### src/rtl/rx_sync_sequencer.sv
// rx_sync_sequencer: bring-up and recovery controller for the RX second-half
// datapath (elastic buffers, block aligners, lane deskew, descramblers).
// Sequences soft resets and enables, waits for per-lane valid and deskew
// completion, declares lock or retries on alignment/deskew errors.
// Optional build macro RX_SYNC_LOSS_CNT_EN adds an 8-bit lock_loss_count
// output that counts LOCKED->RETRY transitions (saturating, reset-only clear).
// Every control output is registered from the next-state decode, so a
// decision taken in cycle N is visible in cycle N+1.

module rx_sync_sequencer #(
  parameter int unsigned MAX_LANES     = 32,
  parameter int unsigned RST_CYCLES    = 4,
  parameter int unsigned STABLE_CYCLES = 8,
  parameter int unsigned TIMEOUT       = 1024,
  parameter int unsigned MAX_RETRIES   = 3,
  parameter int unsigned TMR_WIDTH     = 11
) (
  input  logic                 local_clk,
  input  logic                 local_rst,
  input  logic                 start,
  input  logic                 GEN,
  input  logic [MAX_LANES-1:0] lane_mask,
  input  logic [MAX_LANES-1:0] deskewed_RX_valid,
  input  logic [MAX_LANES-1:0] BA_error,
  input  logic                 valid_deskew,
  input  logic                 Deskew_error,
  output logic                 Soft_RST_blocks,
  output logic                 rst_BA,
  output logic                 PIPE_CNT_rst,
  output logic                 enable,
  output logic                 enable_ltssm,
  output logic                 link_locked,
  output logic                 sync_fail,
  output logic [1:0]           retry_count,
  output logic [2:0]           state_o
`ifdef RX_SYNC_LOSS_CNT_EN
  ,
  output logic [7:0]           lock_loss_count
`endif
);

  localparam int unsigned STB_W = $clog2(STABLE_CYCLES + 1);
  localparam int unsigned RC_W  = 2;

  typedef enum logic [2:0] {
    ST_IDLE   = 3'd0,
    ST_RESET  = 3'd1,
    ST_ALIGN  = 3'd2,
    ST_DESKEW = 3'd3,
    ST_LOCKED = 3'd4,
    ST_RETRY  = 3'd5,
    ST_FAIL   = 3'd6
  } state_t;

  state_t                 r_state;
  state_t                 w_state_nxt;
  logic [TMR_WIDTH-1:0]   r_timer;
  logic [TMR_WIDTH-1:0]   w_timer_nxt;
  logic [STB_W-1:0]       r_stable;
  logic [STB_W-1:0]       w_stable_nxt;
  logic [MAX_LANES-1:0]   r_mask_q;
  logic [MAX_LANES-1:0]   w_mask_nxt;
  logic                   r_gen;
  logic                   w_gen_nxt;
  logic [RC_W-1:0]        r_retry_count;
  logic [RC_W-1:0]        w_retry_nxt;

  logic                   r_soft_rst;
  logic                   r_rst_ba;
  logic                   r_pipe_rst;
  logic                   r_enable;
  logic                   r_enable_ltssm;
  logic                   r_link_locked;
  logic                   r_sync_fail;

  logic                   w_soft_rst_nxt;
  logic                   w_rst_ba_nxt;
  logic                   w_pipe_rst_nxt;
  logic                   w_enable_nxt;
  logic                   w_enable_ltssm_nxt;
  logic                   w_link_locked_nxt;
  logic                   w_sync_fail_nxt;

  logic                   w_masked_ba;
  logic                   w_all_valid;
  logic                   w_timeout;
  logic                   w_rst_done;
  logic                   w_gen_chg;
  logic                   w_stable_done;
  logic                   w_retry_max;

  // Condition decode on masked lanes; unmasked lanes never influence anything
  assign w_masked_ba   = |(BA_error & r_mask_q);
  assign w_all_valid   = ((deskewed_RX_valid & r_mask_q) == r_mask_q);
  assign w_timeout     = (r_timer == TMR_WIDTH'(TIMEOUT - 1));
  assign w_rst_done    = (r_timer == TMR_WIDTH'(RST_CYCLES - 1));
  assign w_gen_chg     = (GEN != r_gen);
  assign w_stable_done = w_all_valid && (r_stable == STB_W'(STABLE_CYCLES - 1));
  assign w_retry_max   = (r_retry_count == RC_W'(MAX_RETRIES));

  // Next-state, bookkeeping and output decode
  always_comb begin
    w_state_nxt        = r_state;
    w_mask_nxt         = r_mask_q;
    w_retry_nxt        = r_retry_count;
    w_stable_nxt       = '0;
    w_gen_nxt          = r_gen;
    w_soft_rst_nxt     = 1'b0;
    w_rst_ba_nxt       = 1'b0;
    w_pipe_rst_nxt     = 1'b0;
    w_enable_nxt       = 1'b0;
    w_enable_ltssm_nxt = 1'b0;
    w_link_locked_nxt  = 1'b0;
    w_sync_fail_nxt    = 1'b0;

    // GEN is tracked until the datapath leaves RESET; afterwards a change retries
    if ((r_state == ST_IDLE) || (r_state == ST_RESET)) begin
      w_gen_nxt = GEN;
    end

    if ((r_state != ST_IDLE) && !start) begin
      w_state_nxt = ST_IDLE;
      w_retry_nxt = '0;
    end else begin
      unique case (r_state)
        ST_IDLE: begin
          if (start && (lane_mask != '0)) begin
            w_state_nxt = ST_RESET;
            w_mask_nxt  = lane_mask;
          end
        end
        ST_RESET: begin
          if (w_rst_done) begin
            w_state_nxt = GEN ? ST_ALIGN : ST_LOCKED;
          end
        end
        ST_ALIGN: begin
          if (w_masked_ba || w_timeout || w_gen_chg) begin
            w_state_nxt = ST_RETRY;
          end else if (w_stable_done) begin
            w_state_nxt = ST_DESKEW;
          end else if (w_all_valid) begin
            w_stable_nxt = r_stable + STB_W'(1);
          end
        end
        ST_DESKEW: begin
          if (Deskew_error || w_masked_ba || w_timeout || w_gen_chg) begin
            w_state_nxt = ST_RETRY;
          end else if (valid_deskew) begin
            w_state_nxt = ST_LOCKED;
          end
        end
        ST_LOCKED: begin
          // Retry budget is refunded once the link has held lock for a cycle
          w_retry_nxt = '0;
          if (w_gen_chg || (r_gen && (w_masked_ba || Deskew_error))) begin
            w_state_nxt = ST_RETRY;
          end
        end
        ST_RETRY: begin
          if (w_retry_max) begin
            w_state_nxt = ST_FAIL;
          end else begin
            w_state_nxt = ST_RESET;
            if (r_retry_count != '1) begin
              w_retry_nxt = r_retry_count + RC_W'(1);
            end
          end
        end
        ST_FAIL: begin
          w_state_nxt = ST_FAIL;
        end
        default: begin
          w_state_nxt = ST_IDLE;
        end
      endcase
    end

    // Control outputs follow the state being entered
    unique case (w_state_nxt)
      ST_RESET: begin
        w_soft_rst_nxt = 1'b1;
        w_rst_ba_nxt   = 1'b1;
        w_pipe_rst_nxt = 1'b1;
      end
      ST_ALIGN: begin
        w_enable_nxt = 1'b1;
      end
      ST_DESKEW: begin
        w_enable_nxt       = 1'b1;
        w_enable_ltssm_nxt = 1'b1;
      end
      ST_LOCKED: begin
        w_link_locked_nxt  = 1'b1;
        w_enable_nxt       = GEN;
        w_enable_ltssm_nxt = GEN;
      end
      ST_FAIL: begin
        w_sync_fail_nxt = 1'b1;
      end
      default: begin
      end
    endcase
  end

  // Timer restarts on every state change and saturates instead of wrapping
  always_comb begin
    w_timer_nxt = r_timer;
    if (w_state_nxt != r_state) begin
      w_timer_nxt = '0;
    end else if (r_timer != '1) begin
      w_timer_nxt = r_timer + TMR_WIDTH'(1);
    end
  end

  // State, bookkeeping and registered control outputs
  always_ff @(posedge local_clk) begin
    if (!local_rst) begin
      r_state        <= ST_IDLE;
      r_timer        <= '0;
      r_stable       <= '0;
      r_mask_q       <= '0;
      r_gen          <= 1'b0;
      r_retry_count  <= '0;
      r_soft_rst     <= 1'b0;
      r_rst_ba       <= 1'b0;
      r_pipe_rst     <= 1'b0;
      r_enable       <= 1'b0;
      r_enable_ltssm <= 1'b0;
      r_link_locked  <= 1'b0;
      r_sync_fail    <= 1'b0;
    end else begin
      r_state        <= w_state_nxt;
      r_timer        <= w_timer_nxt;
      r_stable       <= w_stable_nxt;
      r_mask_q       <= w_mask_nxt;
      r_gen          <= w_gen_nxt;
      r_retry_count  <= w_retry_nxt;
      r_soft_rst     <= w_soft_rst_nxt;
      r_rst_ba       <= w_rst_ba_nxt;
      r_pipe_rst     <= w_pipe_rst_nxt;
      r_enable       <= w_enable_nxt;
      r_enable_ltssm <= w_enable_ltssm_nxt;
      r_link_locked  <= w_link_locked_nxt;
      r_sync_fail    <= w_sync_fail_nxt;
    end
  end

`ifdef RX_SYNC_LOSS_CNT_EN
  logic [7:0] r_lock_loss_count;

  // Lifetime count of lock losses; only the hard reset clears it
  always_ff @(posedge local_clk) begin
    if (!local_rst) begin
      r_lock_loss_count <= '0;
    end else if ((r_state == ST_LOCKED) && (w_state_nxt == ST_RETRY) &&
                 (r_lock_loss_count != 8'hFF)) begin
      r_lock_loss_count <= r_lock_loss_count + 8'd1;
    end
  end

  assign lock_loss_count = r_lock_loss_count;
`endif

  assign Soft_RST_blocks = r_soft_rst;
  assign rst_BA          = r_rst_ba;
  assign PIPE_CNT_rst    = r_pipe_rst;
  assign enable          = r_enable;
  assign enable_ltssm    = r_enable_ltssm;
  assign link_locked     = r_link_locked;
  assign sync_fail       = r_sync_fail;
  assign retry_count     = r_retry_count;
  assign state_o         = r_state;

endmodule

### config.mk
export PLATFORM = asap7
export DESIGN_NAME = rx_sync_sequencer
export DESIGN_NICKNAME = d
export VERILOG_FILES = /design/src/rtl/rx_sync_sequencer.sv
export SDC_FILE = /design/constraint.sdc
export NUM_CORES = 1
export LEC_CHECK = 0
export BUFFER_PORTS_ARGS = -buffer_cell BUFx2_ASAP7_75t_R
export CAP_MARGIN = 10
export CELL_PAD_IN_SITES_DETAIL_PLACEMENT = 0
export CELL_PAD_IN_SITES_GLOBAL_PLACEMENT = 1
export CORE_MARGIN = 2
export CORE_UTILIZATION = 40
export CORNER = TC
export CTS_CLUSTER_SIZE = 30
export DETAILED_ROUTE_END_ITERATION = 8
export GPL_TIMING_DRIVEN = 1
export PLACE_DENSITY_LB_ADDON = 0.1
export SYNTH_ARGS = -nofsm -noshare
export SYNTH_HDL_FRONTEND = slang
export SYNTH_SLANG_ARGS = --single-unit
### constraint.sdc
# times in ps, capacitances in fF
create_clock -name local_clk -period 465 [get_ports local_clk]
set_input_delay 46.5 -clock local_clk [delete_from_list [all_inputs] [get_ports local_clk]]
set_output_delay 46.5 -clock local_clk [all_outputs]
set_load 1 [all_outputs]
==> results of run 1 <==
[through the flow]
step           power, uW  std cells  instance area, um^2
3_3_place_gp         247        530                 54.7
4_1_cts              339        546                 56.1
2_1_floorplan        224        357                 45.5
3_5_place_dp         247        530                 54.7
5_1_grt              348        546                 56.1
6_report             338        546                 56.1
[routing by layer]
| layer | GRT usage, % | share of wire [%] |
|---|---|---|
| M7 | 0 | 0 |
| M5 | 4.51 | 9.3 |
| M2 | 14.3 | 35 |
| M4 | 3.89 | 12 |
| M3 | 12.7 | 43 |
| M6 | 0 | 0 |
[cell usage after synthesis]
cell type  instances  area share, %
DFFHQNx1          58             37
INVx1             56            5.4
AO21x1            37            7.1
OA211x2           36            9.2
BUFx2             18            2.9
OA22x2            15            4.8
AO22x1            13            3.8
OR3x1             13            2.5
AND2x2            12            2.3
AND3x1            10            1.9
OA21x2            10            2.2
OR4x1             10            2.2
AND4x1             9            2.0
AND2x4             7            2.2
NAND2x1            6            1.2
OR5x1              6            1.5
AO221x1            5            1.6
OAI21x1            5            1.3
AND5x1             4            1.0
NOR2x1             4           0.77
XNOR2x2            4            1.4
XOR2x2             4            1.4
AND3x2             3           0.67
AOI21x1            3           0.77
AO32x1             2           0.51
NOR3x1             2           0.71
OR2x2              2           0.38
BUFx6f             1           0.32
NAND2x2            1           0.32
OR4x2              1           0.26
[final timing paths]
check / endpoint / depth (start not counted)
max: r_timer[9] / 9
min: r_mask_q[21] / 2
max reg2reg: r_timer[9] / 9
min reg2reg: r_stable[3] / 2
[state kept, by name, indices dropped and copies added (netlist names)]
register	count
r_mask_q	32
r_timer	11
r_stable	4
state_o	3
retry_count	2
PIPE_CNT_rst	1
enable	1
enable_ltssm	1
link_locked	1
r_gen	1
sync_fail	1
[cell families after synthesis]
kind of cell,after synthesis
and+or+nand+nor,90
xor gates and xnor gates,8
buffers and inverters,75
DFF,58
AOI/OAI and AO/OA,126
[worst max-delay path, stage by stage (launching register included)]
cell and delay (ps):
DFFHQNx1 72, OR5x1 52, OR4x1 52, NOR3x1 26, OR4x1 30, OA21x2 32, XNOR2x2 36, AO32x1 29
OA21x2 43, OA211x2 48
[layout make-up]
type,count,share of cell area [%]
well taps,76,3.95
multi-input cells,224,43.9
clock inverters,1,0.130
clock buffers,15,2.34
flip-flops and latches,58,30.1
repair buffers,116,15.1
inverters,56,4.36
[cells in the final DEF (no fill, tap or decap), drive strengths merged]
master,count
XNOR2,4
OR4,11
OR2,2
AO21,37
AOI21,3
OR5,6
OA22,15
AO221,5
OR3,13
NOR3,2
AND5,4
AND2,19
AND3,13
OA21,10
XOR2,4
BUF,131
OAI21,5
AO22,13
INV,57
NAND2,7
NOR2,4
OA211,36
AO32,2
DFFHQN,58
AND4,9
[where the power goes]
part           internal (uW)  switching (uW)
clock                   43.1            53.9
combinational           44.0            32.8
sequential               158            5.75
total                    245            92.4
==> summary.txt, run 1 <==
Timing
  – Tmin final: around 430 ps
  – Fmax: between 2 and 2.5 GHz
  – Worst-Margin Slew: 120 ps
  – Slew headroom: between 60% and 70%
  – Final worst slack: between 30 and 40 ps
  – RSZ-0062 raised after global routing: false
  – Final setup fails: 0
  – Max Slew Vio Count: 0
  – Final hold slack: ~12 ps
  – Post-Route Skew: between 6 and 7 ps
  – Hold Violations, Final: 0
  – Final setup TNS: 0 ps
  – Fin crit share: roughly 91%

Final layout
  – Layout cell share with drive strength beyond 1: just under 50%
  – Layout Nets: approximately 570
  – Multi-input gate area: ~25 um^2
  – Antenna fix cells: 0
  – FILL cells: ~620
  – Syn-to-layout area delta: 23.4%
  – Fin util: 51.7%
  – FF/Latch Area: 16.9 um^2

Floorplanning
  – Die X: around 15 um
  – # rows: 38
  – Total Die Area: 215 um^2
  – Core footprint: approximately 110 um^2
  – Initial core utilization: around two fifths
  – Chip height: around 15 um
  – Num ports: about 110

Route
  – Overall routed net length: about 1.3 mm
  – Via Count: approximately 3800
  – Post-route DRC: 0
  – Wire length on M3: 551 um
  – Initial DRC Count: approximately 90
  – ANT nets after route: 0
  – Via density: roughly 7
  – M2 WL: 456 um
  – Wirelength per Cell: about 2.4 um
  – M4 Wirelength: around 160 um
  – Pre-antenna DRT Iters: 3

GRT
  – Largest net degree at the start of global routing: 37
  – Grt ovf: 0
  – Total GRT Usage: 7.14%
  – Vias in the first global route: between 3000 and 4000
  – Global-route wire length before repair: about 1.9 mm

Clock network
  – Post-cts resize count: 0
  – Total setup buffers inserted after CTS: 0
  – Worst skew pair latency: 63 ps
  – Clk sinks: between 50 and 60
  – CTS buffer count: 9
  – CTS Root Cell: BUFx2
  – Worst-path clk slew: approximately 32 ps
  – Max Buffers Root-to-Sink: 2
  – CTS tree: built
  – CTS H-tree lvls: 3
  – Hold-fix buffers at CTS: 0

Critical path
  – CP Max Fanout: 11
  – R2R Path Start: r_timer[3]
  – Setup crit start kind: flip-flop
  – R2R Setup Slk: about 40 ps
  – CP startpoint: r_timer[3]
  – Crit end category: flip-flop
  – WP data required: about 520 ps
  – Worst EP arrival: about 480 ps
  – Setup CP Type: flip-flop to flip-flop

Min path
  – HP Start: lane_mask[21]
  – Worst Hold Class: input port to flip-flop

Logic synthesis
  – XOR/XNOR Fraction of Synth Area: 2.82%
  – Post-synthesis compound-gate area fraction: between 30% and 40%
  – Simple-Gate Fraction of Synth Area: about 20%
  – Synth Instances: about 360
  – Sequential area share after synthesis: about 37%
  – Avg Cell Area, Syn: around 0.13 um^2
  – Cell variety after synth: 30
  – Syn Nets: 459
  – Post-Syn Area: roughly 45 um^2
  – Synth warn: 1
  – FF+latch count, synth: 58
  – Largest family of logic cells by synthesized area: compound AO/OA/AOI/OAI gates
  – Adder-cell share of the synthesized area: 0%

Placement
  – Routability Congestion: roughly 0.57
  – IO Port Bufs: around 110
  – Post-DP HPWL: 1.04 mm
  – DP Worst Slack: 40.4 ps

Power
  – Max IR drop VDD: roughly 2 mV
  – Lkg Pwr: approximately 0.048 uW
  – Power Dens Cells: roughly 6000 nW/um^2

Run status
  – Status: complete, no violations

Job
  – Max cap viols: 0
Power figures use the tool's default switching activity.
==> run 2, diff against run 1 <==
BUFFER_PORTS_ARGS = not set   (was -buffer_cell BUFx2_ASAP7_75t_R)
DONT_BUFFER_PORTS = 1   (was not set)
==> summary.txt, run 2 (synthesis gave the netlist of run 1 again) <==
Timing
  – Final setup fails: 0 (unchanged)
  – Fin crit share: 91.4% (about the same)
  – Hold Violations, Final: 0 (unchanged)
  – Post-Route Skew: 5.64 ps (-0.885 ps)
  – Tmin final: 425 ps (+0.0369 ps)
  – Max Slew Vio Count: 0 (unchanged)
  – Worst-Margin Slew: 89.4 ps (-30.3 ps)
  – Final setup TNS: 0 ps (unchanged)
  – RSZ-0062 raised after global routing: false
  – Slew headroom: 72.1% (+9.5 points)
  – Final hold slack: 7.12 ps (-4.74 ps)
  – Fmax: 2.35 GHz (about the same)
  – Final worst slack: 39.8 ps (-0.0369 ps)

Critical path
  – WP data required: 524 ps (about the same)
  – Crit end category: flip-flop
  – R2R Setup Slk: 40 ps (about the same)
  – Delay-heaviest family, CP: compound AO/OA/AOI/OAI gates
  – FF-to-FF path depth: 10 (+1)
  – Setup CP Type: flip-flop to flip-flop
  – CP startpoint: r_mask_q[12]
  – Number of cells on the critical path: 10 (+1)
  – R2R Path Start: r_mask_q[12]
  – Setup crit end: r_timer[9]
  – Crit-path cells: INVx1 -> AO22x1 -> AO221x1 -> OR4x1 -> OR4x1 -> OA21x2 -> OR3x1 -> AO32x1 -> OA21x2 -> OA211x2
  – Worst EP arrival: 484 ps (about the same)
  – FF-to-FF End: r_timer[9]
  – Slowest CP cell: DFFHQNx1
  – Setup crit start kind: flip-flop
  – Crit-path max cell delay: 64 ps (-8 ps)
  – CP Max Fanout: 11 (unchanged)
  – WP buf/inv: 1 (+1)

Final layout
  – Reg with most FFs: r_mask_q
  – Most common cell after layout, fill and taps aside: DFFHQNx1
  – Largest regs: r_mask_q x32, r_timer x11, r_stable x4
  – Antenna fix cells: 0 (unchanged)
  – Largest register FFs: 32 (unchanged)
  – Layout Nets: 490 (-14%)
  – Most frequent cells in the layout: 58 x DFFHQNx1, 56 x INVx1, 50 x BUFx2, 37 x AO21x1, 36 x OA211x2
  – Layout cell share with drive strength beyond 1: 38.0% (-10 points)
  – Syn-to-layout area delta: 10.5%

Route
  – Via Count: 3565 (-7.0%)
  – ANT nets after route: 0 (unchanged)
  – Wirelength per Cell: 2.82 um (+20%)
  – Pre-antenna DRT Iters: 4 (+1)
  – Via density: 7.62 (+8.5%)
  – Overall routed net length: 1.32 mm (+2.7%)
  – Post-route DRC: 0 (unchanged)
  – Initial DRC Count: 117 (+33%)

Power
  – Sw frac: 27.1% (-0.29 points)
  – Power Dens Cells: 6170 nW/um^2 (+2.5%)
  – Gate power share: 20.6% (-2.2 points)
  – Max IR drop VDD: 1.86 mV (-8.5%)
  – Clock power frac: 26.5% (-2.2 points)
  – Sequential Power Share: 53.0% (+4.5 points)
  – P_int: 226 uW (-7.9%)
  – Sw power: 83.9 uW (-9.2%)
  – Lkg Pwr: 0.0421 uW (-13%)

Job
  – Max cap viols: 0 (unchanged)

Floorplanning
  – Die X: 14.7 um (unchanged)
  – # rows: 38 (unchanged)
  – Num ports: 114 (unchanged)
  – Initial core utilization: 41.9% (unchanged)
  – Total Die Area: 215 um^2 (unchanged)
  – Core footprint: 109 um^2 (unchanged)
  – Chip height: 14.7 um (unchanged)

Placement
  – Routability Congestion: 0.587 (+3.3%)
  – IO Port Bufs: 0 (-100%)
  – Post-DP HPWL: 1.02 mm (-2.0%)
  – DP Worst Slack: 49.5 ps (+9.13 ps)

Clock network
  – Post-cts resize count: 0 (unchanged)
  – CTS Root Cell: BUFx2
  – CTS buffer count: 9 (unchanged)
  – Clk sinks: 58 (unchanged)
  – CTS tree: built
  – CTS H-tree lvls: 3 (unchanged)
  – Worst skew pair latency: 61 ps (-2 ps)
  – Worst-path clk slew: 28 ps (-4 ps)
  – Max Buffers Root-to-Sink: 2 (unchanged)
  – Total setup buffers inserted after CTS: 0 (unchanged)

GRT
  – Largest net degree at the start of global routing: 37 (unchanged)
  – Grt ovf: 0 (unchanged)
  – Global-route wire length before repair: 1.90 mm (-0.42%)
  – Vias in the first global route: 3389 (-7.3%)
  – Total GRT Usage: 7.29% (+0.14 points)

Min path
  – Worst Hold Class: input port to flip-flop
  – HP Start: local_rst

Run status
  – Status: complete, no violations
-- run 2: cell types whose count changed in the layout (fill, tap and decap cells not counted) --
| cell | change |
|---|---|
| BUFx3 | +1 |
| BUFx10 | -1 |
| INVx3 | -1 |
| BUFx2 | -75 |
| BUFx4f | -2 |
-- run 2: worst reg2reg max path: stages (launching register included) --
cell and delay (ps):
DFFHQNx1 64, INVx1 17, AO22x1 29, AO221x1 32, OR4x1 51, OR4x1 45
OA21x2 29, OR3x1 33, AO32x1 31, OA21x2 42, OA211x2 52
-- run 2: what timing repair did --
item,4_1_cts,5_1_grt
endpoints found under the hold margin,34,2
hold buffers,34,1
endpoints found under the setup margin,0,0
-- run 2: cell type report --
type | count | area [um^2]
inverters | 56 | 2.45
flip-flops and latches | 58 | 16.9
fillers | 587 | 58.4
multi-input cells | 224 | 24.7
repair buffers | 39 | 2.90
clock buffers | 15 | 1.09
well taps | 76 | 2.22
-- run 2: worst min-delay path by stage --
stage	cells after the start	slack [ps]	endpoint
4_1_cts	2	0.03	enable_ltssm
2_1_floorplan	1	53	enable
3_3_place_gp	1	55	enable
5_1_grt	2	3	PIPE_CNT_rst
3_5_place_dp	1	55	enable
6_report	2	7	PIPE_CNT_rst
-- run 2: power groups by stage --
| stage | sequential [uW] | clock [uW] | combinational (uW) |
|---|---|---|---|
| floorplan | 168 | 0 | 55.8 |
| global placement | 170 | 0 | 58.5 |
| detailed placement | 170 | 0 | 58.5 |
| CTS | 164 | 83.2 | 63.7 |
| global route | 165 | 88.5 | 66.9 |
| finish | 164 | 82.0 | 63.7 |
-- run 2: metrics by stage --
stage | instances | total power [uW] | area (um^2) | util, %
after floorplan | 357 | 224 | 45.5 | -
after global placement | 418 | 229 | 46.6 | 42.9
after detailed placement | 418 | 229 | 46.6 | 42.9
after global routing | 468 | 320 | 50.2 | 46.3
final | 468 | 310 | 50.2 | 46.3
after CTS | 467 | 311 | 50.2 | 46.2
-- run 2: layer usage --
layer | track usage, % | routed length, um | vias up
M7 | 0 | 0 | -
M6 | 0 | 0 | 0
M5 | 5.39 | 155 | 0
M4 | 4.85 | 178 | 89
M3 | 12.2 | 529 | 265
M2 | 14.1 | 457 | 1849
M1 | - | - | 1362
==> run 3, diff against run 2 <==
PLACE_DENSITY_LB_ADDON = 0.05   (was 0.1)
==> summary.txt, run 3 (synthesis gave the netlist of run 1 again) <==
Route
  – Overall routed net length: 1.32 mm (+0.15%)
  – M4 Wirelength: 181 um (+1.7%)
  – Via Count: 3575 (+0.28%)
  – ANT nets after route: 0 (unchanged)
  – Wire length on M3: 545 um (+3.0%)
  – Pre-antenna DRT Iters: 4 (unchanged)
  – Via density: 7.61 (-0.15%)
  – Wirelength per Cell: 2.81 um (-0.27%)
  – Post-route DRC: 0 (unchanged)
  – Initial DRC Count: 91 (-22%)
  – M2 WL: 461 um (+0.88%)

Clock network
  – CTS buffer count: 9 (unchanged)
  – CTS tree: built
  – Post-cts resize count: 0 (unchanged)
  – Hold-fix buffers at CTS: 36 (+5.9%)
  – Worst-path clk slew: 30 ps (+2 ps)
  – Total setup buffers inserted after CTS: 0 (unchanged)
  – Worst skew pair latency: 62 ps (about the same)
  – Max Buffers Root-to-Sink: 2 (unchanged)
  – CTS H-tree lvls: 3 (unchanged)
  – CTS Root Cell: BUFx2
  – Clk sinks: 58 (unchanged)

Timing
  – Post-Route Skew: 5.88 ps (+0.238 ps)
  – Fin crit share: 90.0% (-1.5 points)
  – Worst-Margin Slew: 98.0 ps (+8.57 ps)
  – Slew headroom: 69.4% (-2.7 points)
  – Final setup TNS: 0 ps (unchanged)
  – RSZ-0062 raised after global routing: false
  – Fmax: 2.39 GHz (+1.6%)
  – Hold Violations, Final: 0 (unchanged)
  – Tmin final: 418 ps (-6.79 ps)
  – Max Slew Vio Count: 0 (unchanged)
  – Final setup fails: 0 (unchanged)

Final layout
  – Most common cell after layout, fill and taps aside: DFFHQNx1
  – Antenna fix cells: 0 (unchanged)
  – Largest regs: r_mask_q x32, r_timer x11, r_stable x4
  – Layout cell share with drive strength beyond 1: 38.3% (+0.31 points)
  – Largest register FFs: 32 (unchanged)
  – Layout Cells excl Fill: 470 (+0.43%)
  – Layout Nets: 491 (+0.20%)
  – Finished Cell Area: 50.5 um^2 (+0.64%)
  – Reg with most FFs: r_mask_q
  – Syn-to-layout area delta: 11.2%
  – Most frequent cells in the layout: 58 x DFFHQNx1, 56 x INVx1, 47 x BUFx2, 37 x AO21x1, 36 x OA211x2

Floorplanning
  – Core footprint: 109 um^2 (unchanged)
  – # rows: 38 (unchanged)
  – Total Die Area: 215 um^2 (unchanged)
  – Die X: 14.7 um (unchanged)
  – Initial core utilization: 41.9% (unchanged)
  – Num ports: 114 (unchanged)
  – Chip height: 14.7 um (unchanged)

Critical path
  – Crit-path max cell delay: 61 ps (-3 ps)
  – Setup crit start kind: flip-flop
  – Slowest CP cell: DFFHQNx1
  – Crit-path cells: INVx1 -> AO22x1 -> OR4x1 -> OR4x1 -> OR4x1 -> OA21x2 -> OR3x1 -> AO32x1 -> OA21x2 -> OA211x2
  – Crit end category: flip-flop
  – Worst EP arrival: 475 ps (-9 ps)
  – WP buf/inv: 1 (unchanged)
  – CP Max Fanout: 11 (unchanged)
  – Most numerous cell on the critical path: OR4x1
  – Delay-heaviest family, CP: compound AO/OA/AOI/OAI gates
  – Setup CP Type: flip-flop to flip-flop
  – WP data required: 521 ps (-3 ps)

Job
  – Max cap viols: 0 (unchanged)

Run status
  – Status: complete, no violations

Placement
  – Routability Congestion: 0.577 (-1.7%)
  – Cells after DPL: 418 (unchanged)
  – Post-DP HPWL: 1.02 mm (-0.25%)
  – IO Port Bufs: 0 (unchanged)
  – Dpl cell area: 46.6 um^2 (unchanged)

GRT
  – Largest net degree at the start of global routing: 37 (unchanged)
  – Vias in the first global route: 3452 (+1.9%)
  – Global-route wire length before repair: 1.93 mm (+1.5%)
  – Total GRT Usage: 7.34% (+0.049 points)
  – Grt ovf: 0 (unchanged)

Power
  – Power Dens Cells: 6370 nW/um^2 (+3.2%)
  – Lkg Pwr: 0.0426 uW (+1.1%)
  – Max IR drop VDD: 2.06 mV (+11%)

Min path
  – Worst Hold Class: input port to flip-flop
run 3: changes by cell type in the layout (fill, tap and decap cells not counted), sizes merged:
cell  change
INV       +1
BUF       +1
run 3: power breakdown:
part / switching, uW / total, uW / leakage (uW) / internal [uW]
combinational: 27.7 / 63.9 / 0.0282 / 36.2
sequential: 5.89 / 164 / 0.0130 / 158
clock: 54.2 / 94.0 / 0.00137 / 39.8
run 3: worst paths after layout:
| path | slack, ps | to | startpoint | cells after the start |
|---|---|---|---|---|
| max | 47 | r_timer[9] | r_mask_q[16] | 10 |
| min reg2reg | 61 | r_stable[3] | r_stable[3] | 2 |
| min | 6 | enable | GEN | 2 |
| max reg2reg | 47 | r_timer[9] | r_mask_q[16] | 10 |
run 3: final cells by class:
type	count	area, um^2
Clock inverter	1	0.0729
Timing Repair Buffer	40	2.97
Inverter	56	2.45
Clock buffer	15	1.27
Tap cell	76	2.22
Multi-Input combinational cell	224	24.7
Sequential cell	58	16.9
Fill cell	547	58.0
run 3: layer usage:
metal | track usage, % | share of wire [%] | vias to the layer above
M1 | - | - | 1365
M2 | 14.4 | 35 | 1866
M3 | 12.7 | 41 | 266
M4 | 4.68 | 14 | 78
M5 | 4.81 | 10 | 0
M6 | 0 | 0 | 0
M7 | 0 | 0 | -
run 3: stage by stage:
step | utilization [%] | total power [uW] | setup slack, ps | hold slack [ps]
CTS | 46.5 | 324 | 44.7 | 0.122
detailed placement | 42.9 | 228 | 52.9 | 55.3
global placement | 42.9 | 229 | 51.2 | 55.2
global route | 46.5 | 331 | 34.5 | 0.227
finish | 46.5 | 322 | 46.6 | 6.26
floorplan | - | 224 | 74.2 | 53.5
run 3: worst register-to-register path: cells and delay by family, from the launching register on:
family                 cells  stage delay (ps)
DFF                        1               61
AOI/OAI and AO/OA          5              177
buffers and inverters      1               14
and+or+nand+nor            4              161
